--- config.mk ---
export PLATFORM = ihp-sg13g2
export DESIGN_NAME = fwd_hazard_unit
export DESIGN_NICKNAME = d
export VERILOG_FILES = /design/src/rtl/fwd_hazard_unit.sv
export SDC_FILE = /design/constraint.sdc
export NUM_CORES = 1
export LEC_CHECK = 0
export ABC_AREA = 1
export BUFFER_PORTS_ARGS = -buffer_cell sg13g2_buf_4
export CAP_MARGIN = 20
export CORE_ASPECT_RATIO = 1.2
export CORE_MARGIN = 20
export CORE_UTILIZATION = 50
export CTS_BUF_LIST = sg13g2_buf_8
export CTS_CLUSTER_SIZE = 4
export DETAILED_ROUTE_END_ITERATION = 8
export MAX_ROUTING_LAYER = Metal4
export PLACE_DENSITY = 0.81
export SLEW_MARGIN = 30
export SYNTH_ARGS = -nofsm -noshare
export SYNTH_HDL_FRONTEND = slang
export SYNTH_SLANG_ARGS = --single-unit
--- constraint.sdc ---
create_clock -name clk_i -period 5.89 [get_ports clk_i]
set_input_delay 1.178 -clock clk_i [delete_from_list [all_inputs] [get_ports clk_i]]
set_output_delay 1.178 -clock clk_i [all_outputs]
set_load 0.03 [all_outputs]
--- src/rtl/fwd_hazard_unit.sv ---
// -----------------------------------------------------------------------------
// fwd_hazard_unit
//
// Forwarding and hazard-detection unit for the RISC-V core pipeline.
//
// A shift-register scoreboard of NSTAGE slots tracks the instructions that
// have left decode. Slot 0 is execute, and slot k is k cycles later. Each slot
// records:
//   - whether it holds a real instruction
//   - its destination register and write enable
//   - the first slot index from which its result can be forwarded
//
// For each operand of the instruction in decode, the unit:
//   - picks the youngest in-flight writer as the forwarding source
//   - raises a stall when that writer has not yet produced its result
//
// Ports
//   clk_i            core clock
//   rst_ni           asynchronous reset, active low
//   id_valid_i       decode holds a real instruction
//   id_rs1_i/rs2_i   source register indices
//   id_rs1_used_i    rs1 is actually read by the instruction
//   id_rs2_used_i    rs2 is actually read by the instruction
//   id_rd_i          destination register
//   id_rd_wen_i      instruction writes rd
//   id_class_i       result class: 0=ALU, 1=LOAD, 2=LONG, 3=reserved (as ALU)
//   pipe_hold_i      external freeze of the whole pipeline
//   flush_i          branch/jump taken in execute; kill the decode instruction
//   stall_o          decode and fetch must not advance (combinational)
//   fwd_rs1_sel_o    forward select for rs1 (combinational);
//                    0 = register file, k+1 = slot k
//   fwd_rs2_sel_o    forward select for rs2 (combinational), same encoding
//   fwd_rs1_sel_q_o  rs1 select registered into the execute stage
//   fwd_rs2_sel_q_o  rs2 select registered into the execute stage
//   stall_count_o    saturating count of hazard-stall cycles
// -----------------------------------------------------------------------------
module fwd_hazard_unit #(
    parameter int NSTAGE     = 3,
    parameter int LOAD_READY = 1,
    parameter int LONG_READY = 2,
    parameter int SELW       = 4,
    parameter int CNTW       = 32
) (
    input  logic            clk_i,
    input  logic            rst_ni,
    input  logic            id_valid_i,
    input  logic [4:0]      id_rs1_i,
    input  logic [4:0]      id_rs2_i,
    input  logic            id_rs1_used_i,
    input  logic            id_rs2_used_i,
    input  logic [4:0]      id_rd_i,
    input  logic            id_rd_wen_i,
    input  logic [1:0]      id_class_i,
    input  logic            pipe_hold_i,
    input  logic            flush_i,
    output logic            stall_o,
    output logic [SELW-1:0] fwd_rs1_sel_o,
    output logic [SELW-1:0] fwd_rs2_sel_o,
    output logic [SELW-1:0] fwd_rs1_sel_q_o,
    output logic [SELW-1:0] fwd_rs2_sel_q_o,
    output logic [CNTW-1:0] stall_count_o
);

    localparam logic [1:0] CLS_LOAD = 2'd1;
    localparam logic [1:0] CLS_LONG = 2'd2;

    // -------------------------------------------------------------------------
    // Scoreboard state, packed so that an advance is a single shift.
    // -------------------------------------------------------------------------
    logic [NSTAGE-1:0]            slot_valid_q;
    logic [NSTAGE-1:0]            slot_wen_q;
    logic [NSTAGE-1:0][4:0]       slot_rd_q;
    logic [NSTAGE-1:0][SELW-1:0]  slot_rdy_q;

    logic [SELW-1:0]              fwd_rs1_sel_q;
    logic [SELW-1:0]              fwd_rs2_sel_q;
    logic [CNTW-1:0]              stall_count_q;

    // Combinational results.
    logic [NSTAGE-1:0]            rs1_match;
    logic [NSTAGE-1:0]            rs2_match;
    logic [SELW-1:0]              rs1_sel;
    logic [SELW-1:0]              rs2_sel;
    logic                         rs1_hazard;
    logic                         rs2_hazard;
    logic                         stall;
    logic                         insert;
    logic [SELW-1:0]              id_rdy;

    // Next-state values.
    logic [SELW-1:0]              fwd_rs1_sel_d;
    logic [SELW-1:0]              fwd_rs2_sel_d;
    logic [CNTW-1:0]              stall_count_d;

    // -------------------------------------------------------------------------
    // Per-slot match.
    // x0 is hard-wired to zero, so it never forwards. An operand the
    // instruction does not read can never create a dependency.
    // -------------------------------------------------------------------------
    always_comb begin
        rs1_match = '0;
        rs2_match = '0;
        for (int k = 0; k < NSTAGE; k++) begin
            rs1_match[k] = slot_valid_q[k] & slot_wen_q[k] & id_rs1_used_i &
                           (id_rs1_i != 5'd0) & (slot_rd_q[k] == id_rs1_i);
            rs2_match[k] = slot_valid_q[k] & slot_wen_q[k] & id_rs2_used_i &
                           (id_rs2_i != 5'd0) & (slot_rd_q[k] == id_rs2_i);
        end
    end

    // -------------------------------------------------------------------------
    // Youngest-match priority.
    // Walking from the oldest slot to the youngest lets the smallest matching
    // index overwrite any older one, so shadowed writers are ignored. The
    // hazard is judged only against the selected (youngest) writer.
    // -------------------------------------------------------------------------
    always_comb begin
        rs1_sel    = '0;
        rs2_sel    = '0;
        rs1_hazard = 1'b0;
        rs2_hazard = 1'b0;
        for (int k = NSTAGE - 1; k >= 0; k--) begin
            if (rs1_match[k]) begin
                rs1_sel    = SELW'(k + 1);
                rs1_hazard = (SELW'(k) < slot_rdy_q[k]);
            end
            if (rs2_match[k]) begin
                rs2_sel    = SELW'(k + 1);
                rs2_hazard = (SELW'(k) < slot_rdy_q[k]);
            end
        end
    end

    // A flush kills the decode instruction, so it can neither stall nor be
    // inserted. The stall is independent of pipe_hold; the hold only stops
    // the state from moving.
    assign stall  = id_valid_i & ~flush_i & (rs1_hazard | rs2_hazard);
    assign insert = id_valid_i & ~stall & ~flush_i;

    // First slot index from which the decode instruction's result will be
    // forwardable. The reserved class behaves like ALU.
    always_comb begin
        id_rdy = '0;
        unique case (id_class_i)
            CLS_LOAD: id_rdy = SELW'(LOAD_READY);
            CLS_LONG: id_rdy = SELW'(LONG_READY);
            default:  id_rdy = '0;
        endcase
    end

    // -------------------------------------------------------------------------
    // Next-state for the registered selects and the stall counter.
    // -------------------------------------------------------------------------
    always_comb begin
        fwd_rs1_sel_d = fwd_rs1_sel_q;
        fwd_rs2_sel_d = fwd_rs2_sel_q;
        stall_count_d = stall_count_q;
        if (!pipe_hold_i) begin
            fwd_rs1_sel_d = insert ? rs1_sel : '0;
            fwd_rs2_sel_d = insert ? rs2_sel : '0;
            if (stall && (stall_count_q != {CNTW{1'b1}})) begin
                stall_count_d = stall_count_q + 1'b1;
            end
        end
    end

    // -------------------------------------------------------------------------
    // Scoreboard shift.
    // A bubble is inserted at slot 0 whenever decode does not advance, so a
    // blocking entry moves one slot per advance. The stall therefore clears
    // in the same cycle the entry reaches its ready index, with no extra
    // penalty cycle.
    // -------------------------------------------------------------------------
    always_ff @(posedge clk_i or negedge rst_ni) begin
        if (!rst_ni) begin
            slot_valid_q <= '0;
            slot_wen_q   <= '0;
            slot_rd_q    <= '0;
            slot_rdy_q   <= '0;
        end else if (!pipe_hold_i) begin
            slot_valid_q <= {slot_valid_q[NSTAGE-2:0], insert};
            slot_wen_q   <= {slot_wen_q[NSTAGE-2:0], id_rd_wen_i};
            slot_rd_q    <= {slot_rd_q[NSTAGE-2:0], id_rd_i};
            slot_rdy_q   <= {slot_rdy_q[NSTAGE-2:0], id_rdy};
        end
    end

    always_ff @(posedge clk_i or negedge rst_ni) begin
        if (!rst_ni) begin
            fwd_rs1_sel_q <= '0;
            fwd_rs2_sel_q <= '0;
            stall_count_q <= '0;
        end else begin
            fwd_rs1_sel_q <= fwd_rs1_sel_d;
            fwd_rs2_sel_q <= fwd_rs2_sel_d;
            stall_count_q <= stall_count_d;
        end
    end

    assign stall_o         = stall;
    assign fwd_rs1_sel_o   = rs1_sel;
    assign fwd_rs2_sel_o   = rs2_sel;
    assign fwd_rs1_sel_q_o = fwd_rs1_sel_q;
    assign fwd_rs2_sel_q_o = fwd_rs2_sel_q;
    assign stall_count_o   = stall_count_q;

endmodule

==> summary.txt, run 1 <==
Worst slew margin: 0.885
Layout area overhead: 23.5%
Setup TNS: 0 ns
NetSw: 169 uW
Clock share of power: 0.320
Row count: 30
Grt ovf: 0
Commonest register cell after synthesis: dfrbpq_1
N_diodes: 0
DRC: 0
Largest area contributor in the netlist: dfrbpq_1
Max Buffers Root-to-Sink: 2
Hold buffers post-CTS: 0
Final setup viols: 0
Drt pass-1 iters: 4
CP required: 4.71 ns
Clock Skew: 0.00336 ns
Commonest cells in the netlist: 63 x dfrbpq_1, 41 x inv_1, 39 x nand2_1
Mapped Cells: 357
Area share of the largest cell type after synthesis: 0.520
Yosys warning total: 1
CP max-delay cell: nor4_1
Crit path largest cell delay: 0.22 ns
Crit. End Element: primary output
DRT iter0 DRCs: 172
Initial Utilization: 0.530
Initial antenna violation count: 0
Setup CP Type: input port to primary output
Die ar.: 22200 um2
Vias: 2602
Startpoint Class: input port
Post-CTS Setup Inserts: 0
Failing checks: max-fanout violations
Most frequent cell after synthesis: dfrbpq_1
Final antenna-violating net count: 0
Sw Share: 0.168
Resized cells post-CTS: 0
Period minus WS final: 3.57 ns
Chip height: 159 um
Crit share post-route: 0.606
Clock transition at path regs: 0.03 ns
Die Wd: 140 um
Max-fanout violation count: 1
Fill count: 586
Sequential area share after synthesis: 0.520
Total Nets Final: 477
First-pass GRT wire length: 17.7 mm
CP Cell Sequence: buf_4 -> xor2_1 -> nor4_1 -> nand4_1 -> nand2b_1 -> nand2_1 -> a21oi_1 -> nand2_1 -> inv_1 -> nor3_1 -> buf_4
Clock latency on the worst-skew pair: 0.22 ns
CTS buffer count: 17
Core ar.: 11200 um2
Endpoints failing hold: 0
Max Freq: 0.280 GHz
Tapcells: 0
Area contributors post-synth: dfrbpq_1 52%, xnor2_1 6.6%, nand2_1 4.8%
Root Driver: buf_8
Number of max-cap violations: 0
Pre-CTS WS: 2.36 ns
Outcome: finished with violations
Post-DP HPWL: 9.11 mm
Gate power share: 0.075
Flop pwr share: 0.605
Fin. max-slew vios: 0
R2r setup slk: 2.89 ns
Share of layout cells above drive strength 1: 0.208
Clock Sink Count: 63
WL per Instance: 24.7 um
Final Wtd Congestion: 0.636
Top-level port count: 74
Number of global-route vias before repair: 2737
Family with the most delay on the worst path: simple AND/OR/NAND/NOR gates
Port-buffer cells: 65
Synth Area per Inst: 16.6 um2
Worst-Margin Slew: 0.288 ns
Worst Path Max Fanout: 4
RSZ-0062 raised after global routing: no
Cell area power density: 137 nW/um2
Pwr Total: 1010 uW
H-tree Lvls: 4
Post-synthesis cell type count: 26
P_leak: 0.288 uW
Cell-internal power: 837 uW
Final setup margin: 2.32 ns
Hold Crit Class: flop to flop
Sum of buffers and inverters on the critical path: 3
Max VDD drop: 1.14 mV
Mapped cell area: 5940 um2
Vias per cell: 5.77
Gr usage total: 0.0992
Worst Path Arrival: 2.39 ns
Final WL: 11.1 mm
Largest net degree at the start of global routing: 17
CTS tree: built
Number of synthesized register bits: 63
-- worst reg2reg max path, stage delays in order (launching register included) --
cell and delay (ns):
dfrbpq_1 0.23, nand2_2 0.08, nor3_2 0.11, nand4_1 0.22, nor3_2 0.17, nand4_1 0.26
nor3_2 0.13, nand4_1 0.28, nor3_2 0.20, nand3_1 0.26, nor2_2 0.25, nor2_2 0.11
buf_1 0.15, buf_1 0.15, buf_1 0.16, nor2_1 0.08, a21oi_1 0.04
-- flip-flops by register name, indices dropped and copies added, names as in the netlist --
register and flops:
slot_rdy_q 6, slot_valid_q 3, fwd_rs1_sel_q_o 2, stall_count_o 32, fwd_rs2_sel_q_o 2, slot_wen_q 3
slot_rd_q 15
-- cell type report --
class                           instances  area [um2]  share of cell area
Sequential cell                        63        3090               0.421
Tie cell                                8        58.1             0.00791
Inverter                               43         238              0.0324
Clock inverter                          1        5.44            0.000742
Clock buffer                           17         401              0.0546
Multi-Input combinational cell        235        2470               0.336
Timing Repair Buffer                   84        1080               0.147
-- routing by layer --
layer / routed length [um] / global-route usage / up-vias
Metal4: 255 / 0.00248 / 0
Metal3: 4600 / 0.106 / 52
Metal2: 6280 / 0.188 / 1140
Metal1: - / - / 1410
Metal5: 0 / - / -
-- cells by family (layout without fill, tap and decap cells) --
family | Yosys count | count (layout) | synth area share
buffers and inverters | 58 | 145 | 0.0638
muxes | 9 | 9 | 0.0275
xor gates and xnor gates | 44 | 44 | 0.108
other | 1 | 8 | 0.00122
DFF | 63 | 63 | 0.520
and+or+nand+nor | 134 | 134 | 0.206
AOI/OAI and AO/OA | 48 | 48 | 0.0745
-- path summary, 6_finish.rpt --
check                                                     from                             end  depth (start not counted)
max in group asynchronous                               rst_ni        slot_rd_q[0]$_DFFE_PN0N_                          4
min in group asynchronous                               rst_ni    stall_count_o[5]$_DFFE_PN0P_                          1
worst max register to register    stall_count_o[0]$_DFFE_PN0P_   stall_count_o[17]$_DFFE_PN0P_                         16
worst min-delay path            fwd_rs2_sel_q_o[1]$_DFFE_PN0N_  fwd_rs2_sel_q_o[1]$_DFFE_PN0N_                          2
worst max-delay path                               id_rs1_i[0]                         stall_o                         11
worst min register to register  fwd_rs2_sel_q_o[1]$_DFFE_PN0N_  fwd_rs2_sel_q_o[1]$_DFFE_PN0N_                          2
-- metrics by stage --
stage               std cells  hold slack (ns)  area [um2]  utilization
global placement          433            0.280        6930        0.618
finish                    451            0.290        7340        0.654
CTS                       451            0.291        7340        0.654
global route              451            0.301        7340        0.654
detailed placement        433            0.283        6930        0.618
floorplan                 364            0.268        5990            -
-- cell usage in the layout, fill, tap and decap left out, types with 5 or more instances in the layout --
cell type and count:
dfrbpq_1 63, nand3_1 16, nand2b_1 8, mux2_1 9, buf_8 17, nor2_1 17
nor3_2 5, nor2b_1 6, nand4_1 12, nor4_1 7, inv_1 42, tielo 8
xnor2_1 27, o21ai_1 28, nand3b_1 5, buf_1 19, nand2_1 39, nor3_1 8
xor2_1 17, buf_4 65, a21oi_1 16
-- power by group through the flow --
| stage | Clock [uW] | Sequential (uW) | Combinational, uW |
|---|---|---|---|
| after CTS | 328 | 609 | 74.9 |
| final | 323 | 609 | 75.1 |
| after global routing | 346 | 611 | 81.6 |
| after floorplan | 0 | 612 | 39.9 |
| after detailed placement | 0 | 613 | 74.1 |
| after global placement | 0 | 612 | 71.0 |
No activity file was read; power rests on OpenSTA's default activity.
==> inputs of run 2 (changes only) <==
ABC_AREA = 0   (was 1)
clock period = 3.5 ns   (was 5.89 ns; I/O delays follow)
==> run 2 against run 1 <==
Against the previous run:
- the run still ends with max-fanout violations unresolved
- non-clock buffer count shrank 2
- global-route usage decreased by 0.60 points
- worst setup slack got worse by 1.5 ns
- register-to-register slack worse by 1.4 ns
- via count fell by 12%
- synthesized cell count fell by 15%
- power up 69%
- highest routed layer unchanged
==> summary.txt, run 2 <==
Gr usage total: 0.0932 (-0.00599)
Largest net degree at the start of global routing: 17 (unchanged)
Max Freq: 0.373 GHz
Outcome: finished with violations
Worst-Margin Slew: 0.415 ns (+0.127 ns)
Worst Path Arrival: 1.98 ns (-0.41 ns)
Share of layout cells above drive strength 1: 0.272 (+0.0631)
Tapcells: 0 (unchanged)
Max Buffers Root-to-Sink: 2 (unchanged)
Max-fanout violation count: 1 (unchanged)
Area contributors post-synth: dfrbpq_1 51%, xnor2_1 8.7%, mux2_1 7.8%
Final Wtd Congestion: 0.661 (+4.0%)
Commonest cells in the netlist: 63 x dfrbpq_1, 36 x xnor2_1, 26 x mux2_1
Clock transition at path regs: 0.03 ns (about the same)
Number of global-route vias before repair: 2489 (-9.1%)
Hold Crit Class: flop to flop
Max reg flops: 32 (unchanged)
Clock latency on the worst-skew pair: 0.22 ns (about the same)
Hold buffers post-CTS: 0 (unchanged)
R2r setup slk: 1.45 ns (-1.44 ns)
Max VDD drop: 2.20 mV (+93%)
CP max-delay cell: o21ai_1
Die Wd: 140 um (+0.52%)
Metal2 wire length: 5.98 mm (-4.8%)
Commonest register cell after synthesis: dfrbpq_1
Clock Skew: 0.00409 ns (+0.000730 ns)
Layout area overhead: 22.3%
Final WL: 10.3 mm (-7.8%)
Worst slew margin: 0.834 (-0.0508)
Area share of the largest cell type after synthesis: 0.512 (-0.00752)
DRC: 0 (unchanged)
Most frequent cells in the layout: 65 x buf_4, 63 x dfrbpq_1, 36 x xnor2_1
Drt pass-1 iters: 4 (unchanged)
DRT iter0 DRCs: 59 (-66%)
Worst reg2reg path depth: 9 (-7)
Number of max-cap violations: 0 (unchanged)
Setup TNS: 0 ns (unchanged)
Commonest non-fill, non-tap cell in the layout: buf_4
Sum of buffers and inverters on the critical path: 2 (-1)
CP required: 2.80 ns (-1.91 ns)
H-tree Lvls: 4 (unchanged)
Final setup viols: 0 (unchanged)
Crit. End Element: primary output
Chip height: 160 um (+0.55%)
First-pass GRT wire length: 16.5 mm (-6.6%)
Root Driver: buf_8
Die ar.: 22500 um2 (+1.1%)
Sequential area share after synthesis: 0.512 (-0.00752)
Number of synthesized register bits: 63 (unchanged)
Row count: 31 (+3.3%)
Family with the most delay on the worst path: simple AND/OR/NAND/NOR gates
Post-synthesis cell type count: 34 (+31%)
Pwr Total: 1700 uW (+69%)
Largest area contributor in the netlist: dfrbpq_1
Fin. max-slew vios: 0 (unchanged)
WL per Instance: 26.1 um (+5.6%)
Yosys warning total: 1 (unchanged)
Routed wl Metal3: 4.01 mm (-13%)
Post-CTS Setup Inserts: 0 (unchanged)
Endpoints failing hold: 0 (unchanged)
Synth Area per Inst: 19.9 um2 (+20%)
Mapped Cells: 303 (-15%)
Final antenna-violating net count: 0 (unchanged)
Cell depth of the worst hold path: 1 (-1)
Port-buffer cells: 65 (unchanged)
N_diodes: 0 (unchanged)
Clock Sink Count: 63 (unchanged)
P_leak: 0.328 uW (+14%)
Failing checks: max-fanout violations
Vias per cell: 5.84 (+1.2%)
Mapped cell area: 6030 um2 (+1.5%)
Top cell by count, worst path: buf_4
Cell area power density: 230 nW/um2 (+68%)
Top-level port count: 74 (unchanged)
RSZ-0062 raised after global routing: no
Total Nets Final: 420 (-12%)
Crit path largest cell delay: 0.22 ns (about the same)
Initial antenna violation count: 0 (unchanged)
Startpoint Class: input port
Crit share post-route: 0.765
Worst Path Max Fanout: 8 (+4)
Resized cells post-CTS: 0 (unchanged)
Period minus WS final: 2.68 ns
WL Metal4: 276 um (+8.2%)
CTS tree: built
CP Cell Sequence: buf_4 -> or4_1 -> o21ai_1 -> or4_2 -> a21oi_2 -> or3_2 -> nor2_2 -> nor2_1 -> buf_4
Core ar.: 11700 um2 (+4.3%)
Post-DP HPWL: 8.42 mm (-7.5%)
CTS buffer count: 17 (unchanged)
Most frequent cell after synthesis: dfrbpq_1
Setup CP Type: input port to primary output
Crit path depth: 9 (-2)
Grt ovf: 0 (unchanged)
Initial Utilization: 0.515 (-0.0146)
Vias: 2300 (-12%)
Hold WS: 0.289 ns (-0.000706 ns)
==> run 2: layer usage <==
| layer | track usage | part of all wire |
|---|---|---|
| Metal2 | 0.188 | 0.58 |
| Metal3 | 0.0922 | 0.39 |
| Metal4 | 0 | 0.027 |
| Metal5 | - | 0 |
==> run 2: cells by family (layout without fill, tap and decap cells) <==
kind of cell	after synthesis	count (layout)	synth area share
other cells	1	8	0.00120
mux	26	26	0.0783
compound gates	15	15	0.0274
buf+inv	30	114	0.0421
flops	63	63	0.512
xor+xnor	59	59	0.142
simple gates	109	109	0.197
==> run 2: layout make-up <==
class	count	area (um2)
Clock buffer	17	401
Timing Repair Buffer	82	1070
Sequential cell	63	3090
Fill cell	557	4330
Tie cell	8	58.1
Multi-Input combinational cell	209	2680
Clock inverter	1	5.44
Inverter	14	76.2
==> run 2: power breakdown <==
part	switching, uW	internal [uW]	total (uW)
Clock	191	353	544
Combinational	54.9	66.4	121
Sequential	27.9	1010	1030
==> run 2: worst paths after layout <==
kind	from	end
max in group asynchronous	rst_ni	slot_rd_q[0]$_DFFE_PN0N_
min in group asynchronous	rst_ni	stall_count_o[17]$_DFFE_PN0P_
setup reg to reg	slot_rd_q[4]$_DFFE_PN0N_	stall_count_o[21]$_DFFE_PN0P_
hold reg to reg	stall_count_o[3]$_DFFE_PN0P_	stall_count_o[3]$_DFFE_PN0P_
setup / recovery	id_rs1_i[3]	stall_o
hold / removal	stall_count_o[3]$_DFFE_PN0P_	stall_count_o[3]$_DFFE_PN0P_
==> run 2: metrics by stage <==
| stage | std cells | util | area [um2] | setup WS [ns] |
|---|---|---|---|---|
| after CTS | 394 | 0.630 | 7370 | 0.817 |
| after global placement | 376 | 0.596 | 6970 | 0.863 |
| after global routing | 394 | 0.630 | 7370 | 0.734 |
| final | 394 | 0.630 | 7370 | 0.821 |
| after detailed placement | 376 | 0.596 | 6970 | 0.820 |
| after floorplan | 310 | - | 6080 | 1.06 |
==> inputs of run 3 (changes only) <==
PLACE_DENSITY = 0.84   (was 0.81)
clock period = 2.3 ns   (was 3.5 ns; I/O delays follow)
==> run 3 against run 2 <==
Against the previous run:
- the flow still finishes with violations (max-fanout violations)
- via count is 3.1% higher
- die area stayed put
- critical path type unchanged
- clock skew is 0.00081 ns lower
- worst hold slack better by 0.0067 ns
- utilization is 0.31 points higher
- non-clock buffer count is 2 higher
- worst setup slack worse by 0.64 ns
- final cell count is 0.51% higher
==> summary.txt, run 3 (synthesis gave the netlist of run 2 again) <==
Final antenna-violating net count: 0 (unchanged)
P_leak: 0.322 uW (-1.8%)
DRC: 0 (unchanged)
Vias per cell: 5.99 (+2.6%)
Port-buffer cells: 65 (unchanged)
Number of max-cap violations: 0 (unchanged)
R2R Path Start: slot_rd_q[4]$_DFFE_PN0N_
CP required: 1.84 ns (-0.96 ns)
Number of global-route vias before repair: 2564 (+3.0%)
Layout area overhead: 22.9%
Final setup viols: 0 (unchanged)
Clock latency on the worst-skew pair: 0.22 ns (about the same)
Commonest non-fill, non-tap cell in the layout: buf_4
Startpoint Class: input port
Endpoints failing hold: 0 (unchanged)
Gr usage total: 0.0952 (+0.00193)
Final WL: 10.6 mm (+3.7%)
Post-DP HPWL: 8.63 mm (+2.4%)
WL Metal4: 231 um (-16%)
Max Buffers Root-to-Sink: 2 (unchanged)
Setup CP Type: input port to primary output
Hold buffers post-CTS: 0 (unchanged)
Share of layout cells above drive strength 1: 0.280 (+0.00873)
Metal2 wire length: 6.19 mm (+3.6%)
Fill count: 574 (+3.1%)
CTS buffer count: 17 (unchanged)
Top-level port count: 74 (unchanged)
Post-CTS Setup Inserts: 0 (unchanged)
Most frequent cells in the layout: 65 x buf_4, 63 x dfrbpq_1, 36 x xnor2_1
Drt pass-1 iters: 4 (unchanged)
Final Wtd Congestion: 0.671 (+1.5%)
Max VDD drop: 2.27 mV (+3.1%)
Crit share post-route: 0.923
Grt ovf: 0 (unchanged)
R2r setup slk: 0.44 ns (-1.01 ns)
Clock Sink Count: 63 (unchanged)
CTS tree: built
Period minus WS final: 2.12 ns
Crit. End Element: primary output
Finished Cell Area: 7410 um2 (+0.49%)
Placed Area: 7000 um2 (+0.52%)
Core ar.: 11700 um2 (unchanged)
Fin. max-slew vios: 0 (unchanged)
Hold_sp: slot_rdy_q[1]$_DFFE_PN0N_
Max-fanout violation count: 1 (unchanged)
Resized cells post-CTS: 0 (unchanged)
First-pass GRT wire length: 17.1 mm (+3.1%)
Total Nets Final: 422 (+0.48%)
Vias: 2371 (+3.1%)
Clock transition at path regs: 0.03 ns (about the same)
Initial antenna violation count: 0 (unchanged)
Worst Path Max Fanout: 4 (-4)
Failing checks: max-fanout violations
WL per Instance: 26.9 um (+3.2%)
H-tree Lvls: 4 (unchanged)
Setup TNS: 0 ns (unchanged)
Tapcells: 0 (unchanged)
Root Driver: buf_8
Worst Path Arrival: 1.66 ns (-0.32 ns)
Outcome: finished with violations
Cell area power density: 350 nW/um2 (+52%)
Clock Skew: 0.00329 ns (-0.000807 ns)
Hold Crit Class: flop to flop
Chip height: 160 um (unchanged)
Register area: 3090 um2 (unchanged)
Die Wd: 140 um (unchanged)
Initial Utilization: 0.515 (unchanged)
Max Freq: 0.471 GHz
Crit path from: id_rs1_i[3]
RSZ-0062 raised after global routing: no
Largest net degree at the start of global routing: 17 (unchanged)
Hold WS: 0.296 ns (+0.00671 ns)
Worst slew margin: 0.867 (+0.0330)
Max reg flops: 32 (unchanged)
DRT iter0 DRCs: 98 (+66%)
Die ar.: 22500 um2 (unchanged)
Row count: 31 (unchanged)
Worst-Margin Slew: 0.333 ns (-0.0826 ns)
N_diodes: 0 (unchanged)
Multi-input logic area: 2680 um2 (unchanged)
Routed wl Metal3: 4.23 mm (+5.4%)
run 3: cell type report:
class,instances,share of cell area
inverters,14,0.0103
flip-flops and latches,63,0.417
tie cells,8,0.00784
clock inverters,1,0.000735
repair buffers,84,0.149
multi-input cells,209,0.362
clock buffers,17,0.0541
run 3: worst max-delay path, stage by stage:
cell	delay, ns
buf_4	0.07
or4_1	0.20
o21ai_1	0.22
nor4_1	0.13
nor4_1	0.18
or3_2	0.17
nor2_2	0.04
nor2_1	0.07
buf_4	0.12
run 3: report_power, final:
| group | switching [uW] | internal (uW) |
|---|---|---|
| Combinational | 84.3 | 102 |
| Clock | 296 | 537 |
| Sequential | 41.9 | 1530 |
run 3: routing by layer:
layer   global-route usage  share of wire  up-vias
Metal2               0.188           0.58     1051
Metal4            0.000826          0.022        0
Metal5                   -              0        -
Metal3              0.0961           0.40       44
Metal1                   -              -     1276
run 3: path summary, 6_finish.rpt:
path                                                       to  cells after the start
worst max-delay path                                  stall_o                      9
worst min-delay path                slot_rdy_q[1]$_DFFE_PN0N_                      2
worst max register to register  stall_count_o[15]$_DFFE_PN0P_                     10
worst min register to register      slot_rdy_q[1]$_DFFE_PN0N_                      2
max in group asynchronous            slot_rd_q[2]$_DFFE_PN0N_                      4
min in group asynchronous       stall_count_o[11]$_DFFE_PN0P_                      1
run 3: metrics by stage:
stage / setup WS, ns / util / total power (uW) / std cells
2_1_floorplan: 0.341 / - / 1690 / 310
3_3_place_gp: 0.182 / 0.599 / 1770 / 378
3_5_place_dp: 0.0953 / 0.599 / 1770 / 378
4_1_cts: 0.195 / 0.633 / 2610 / 396
5_1_grt: 0.0544 / 0.633 / 2680 / 396
6_report: 0.177 / 0.633 / 2590 / 396
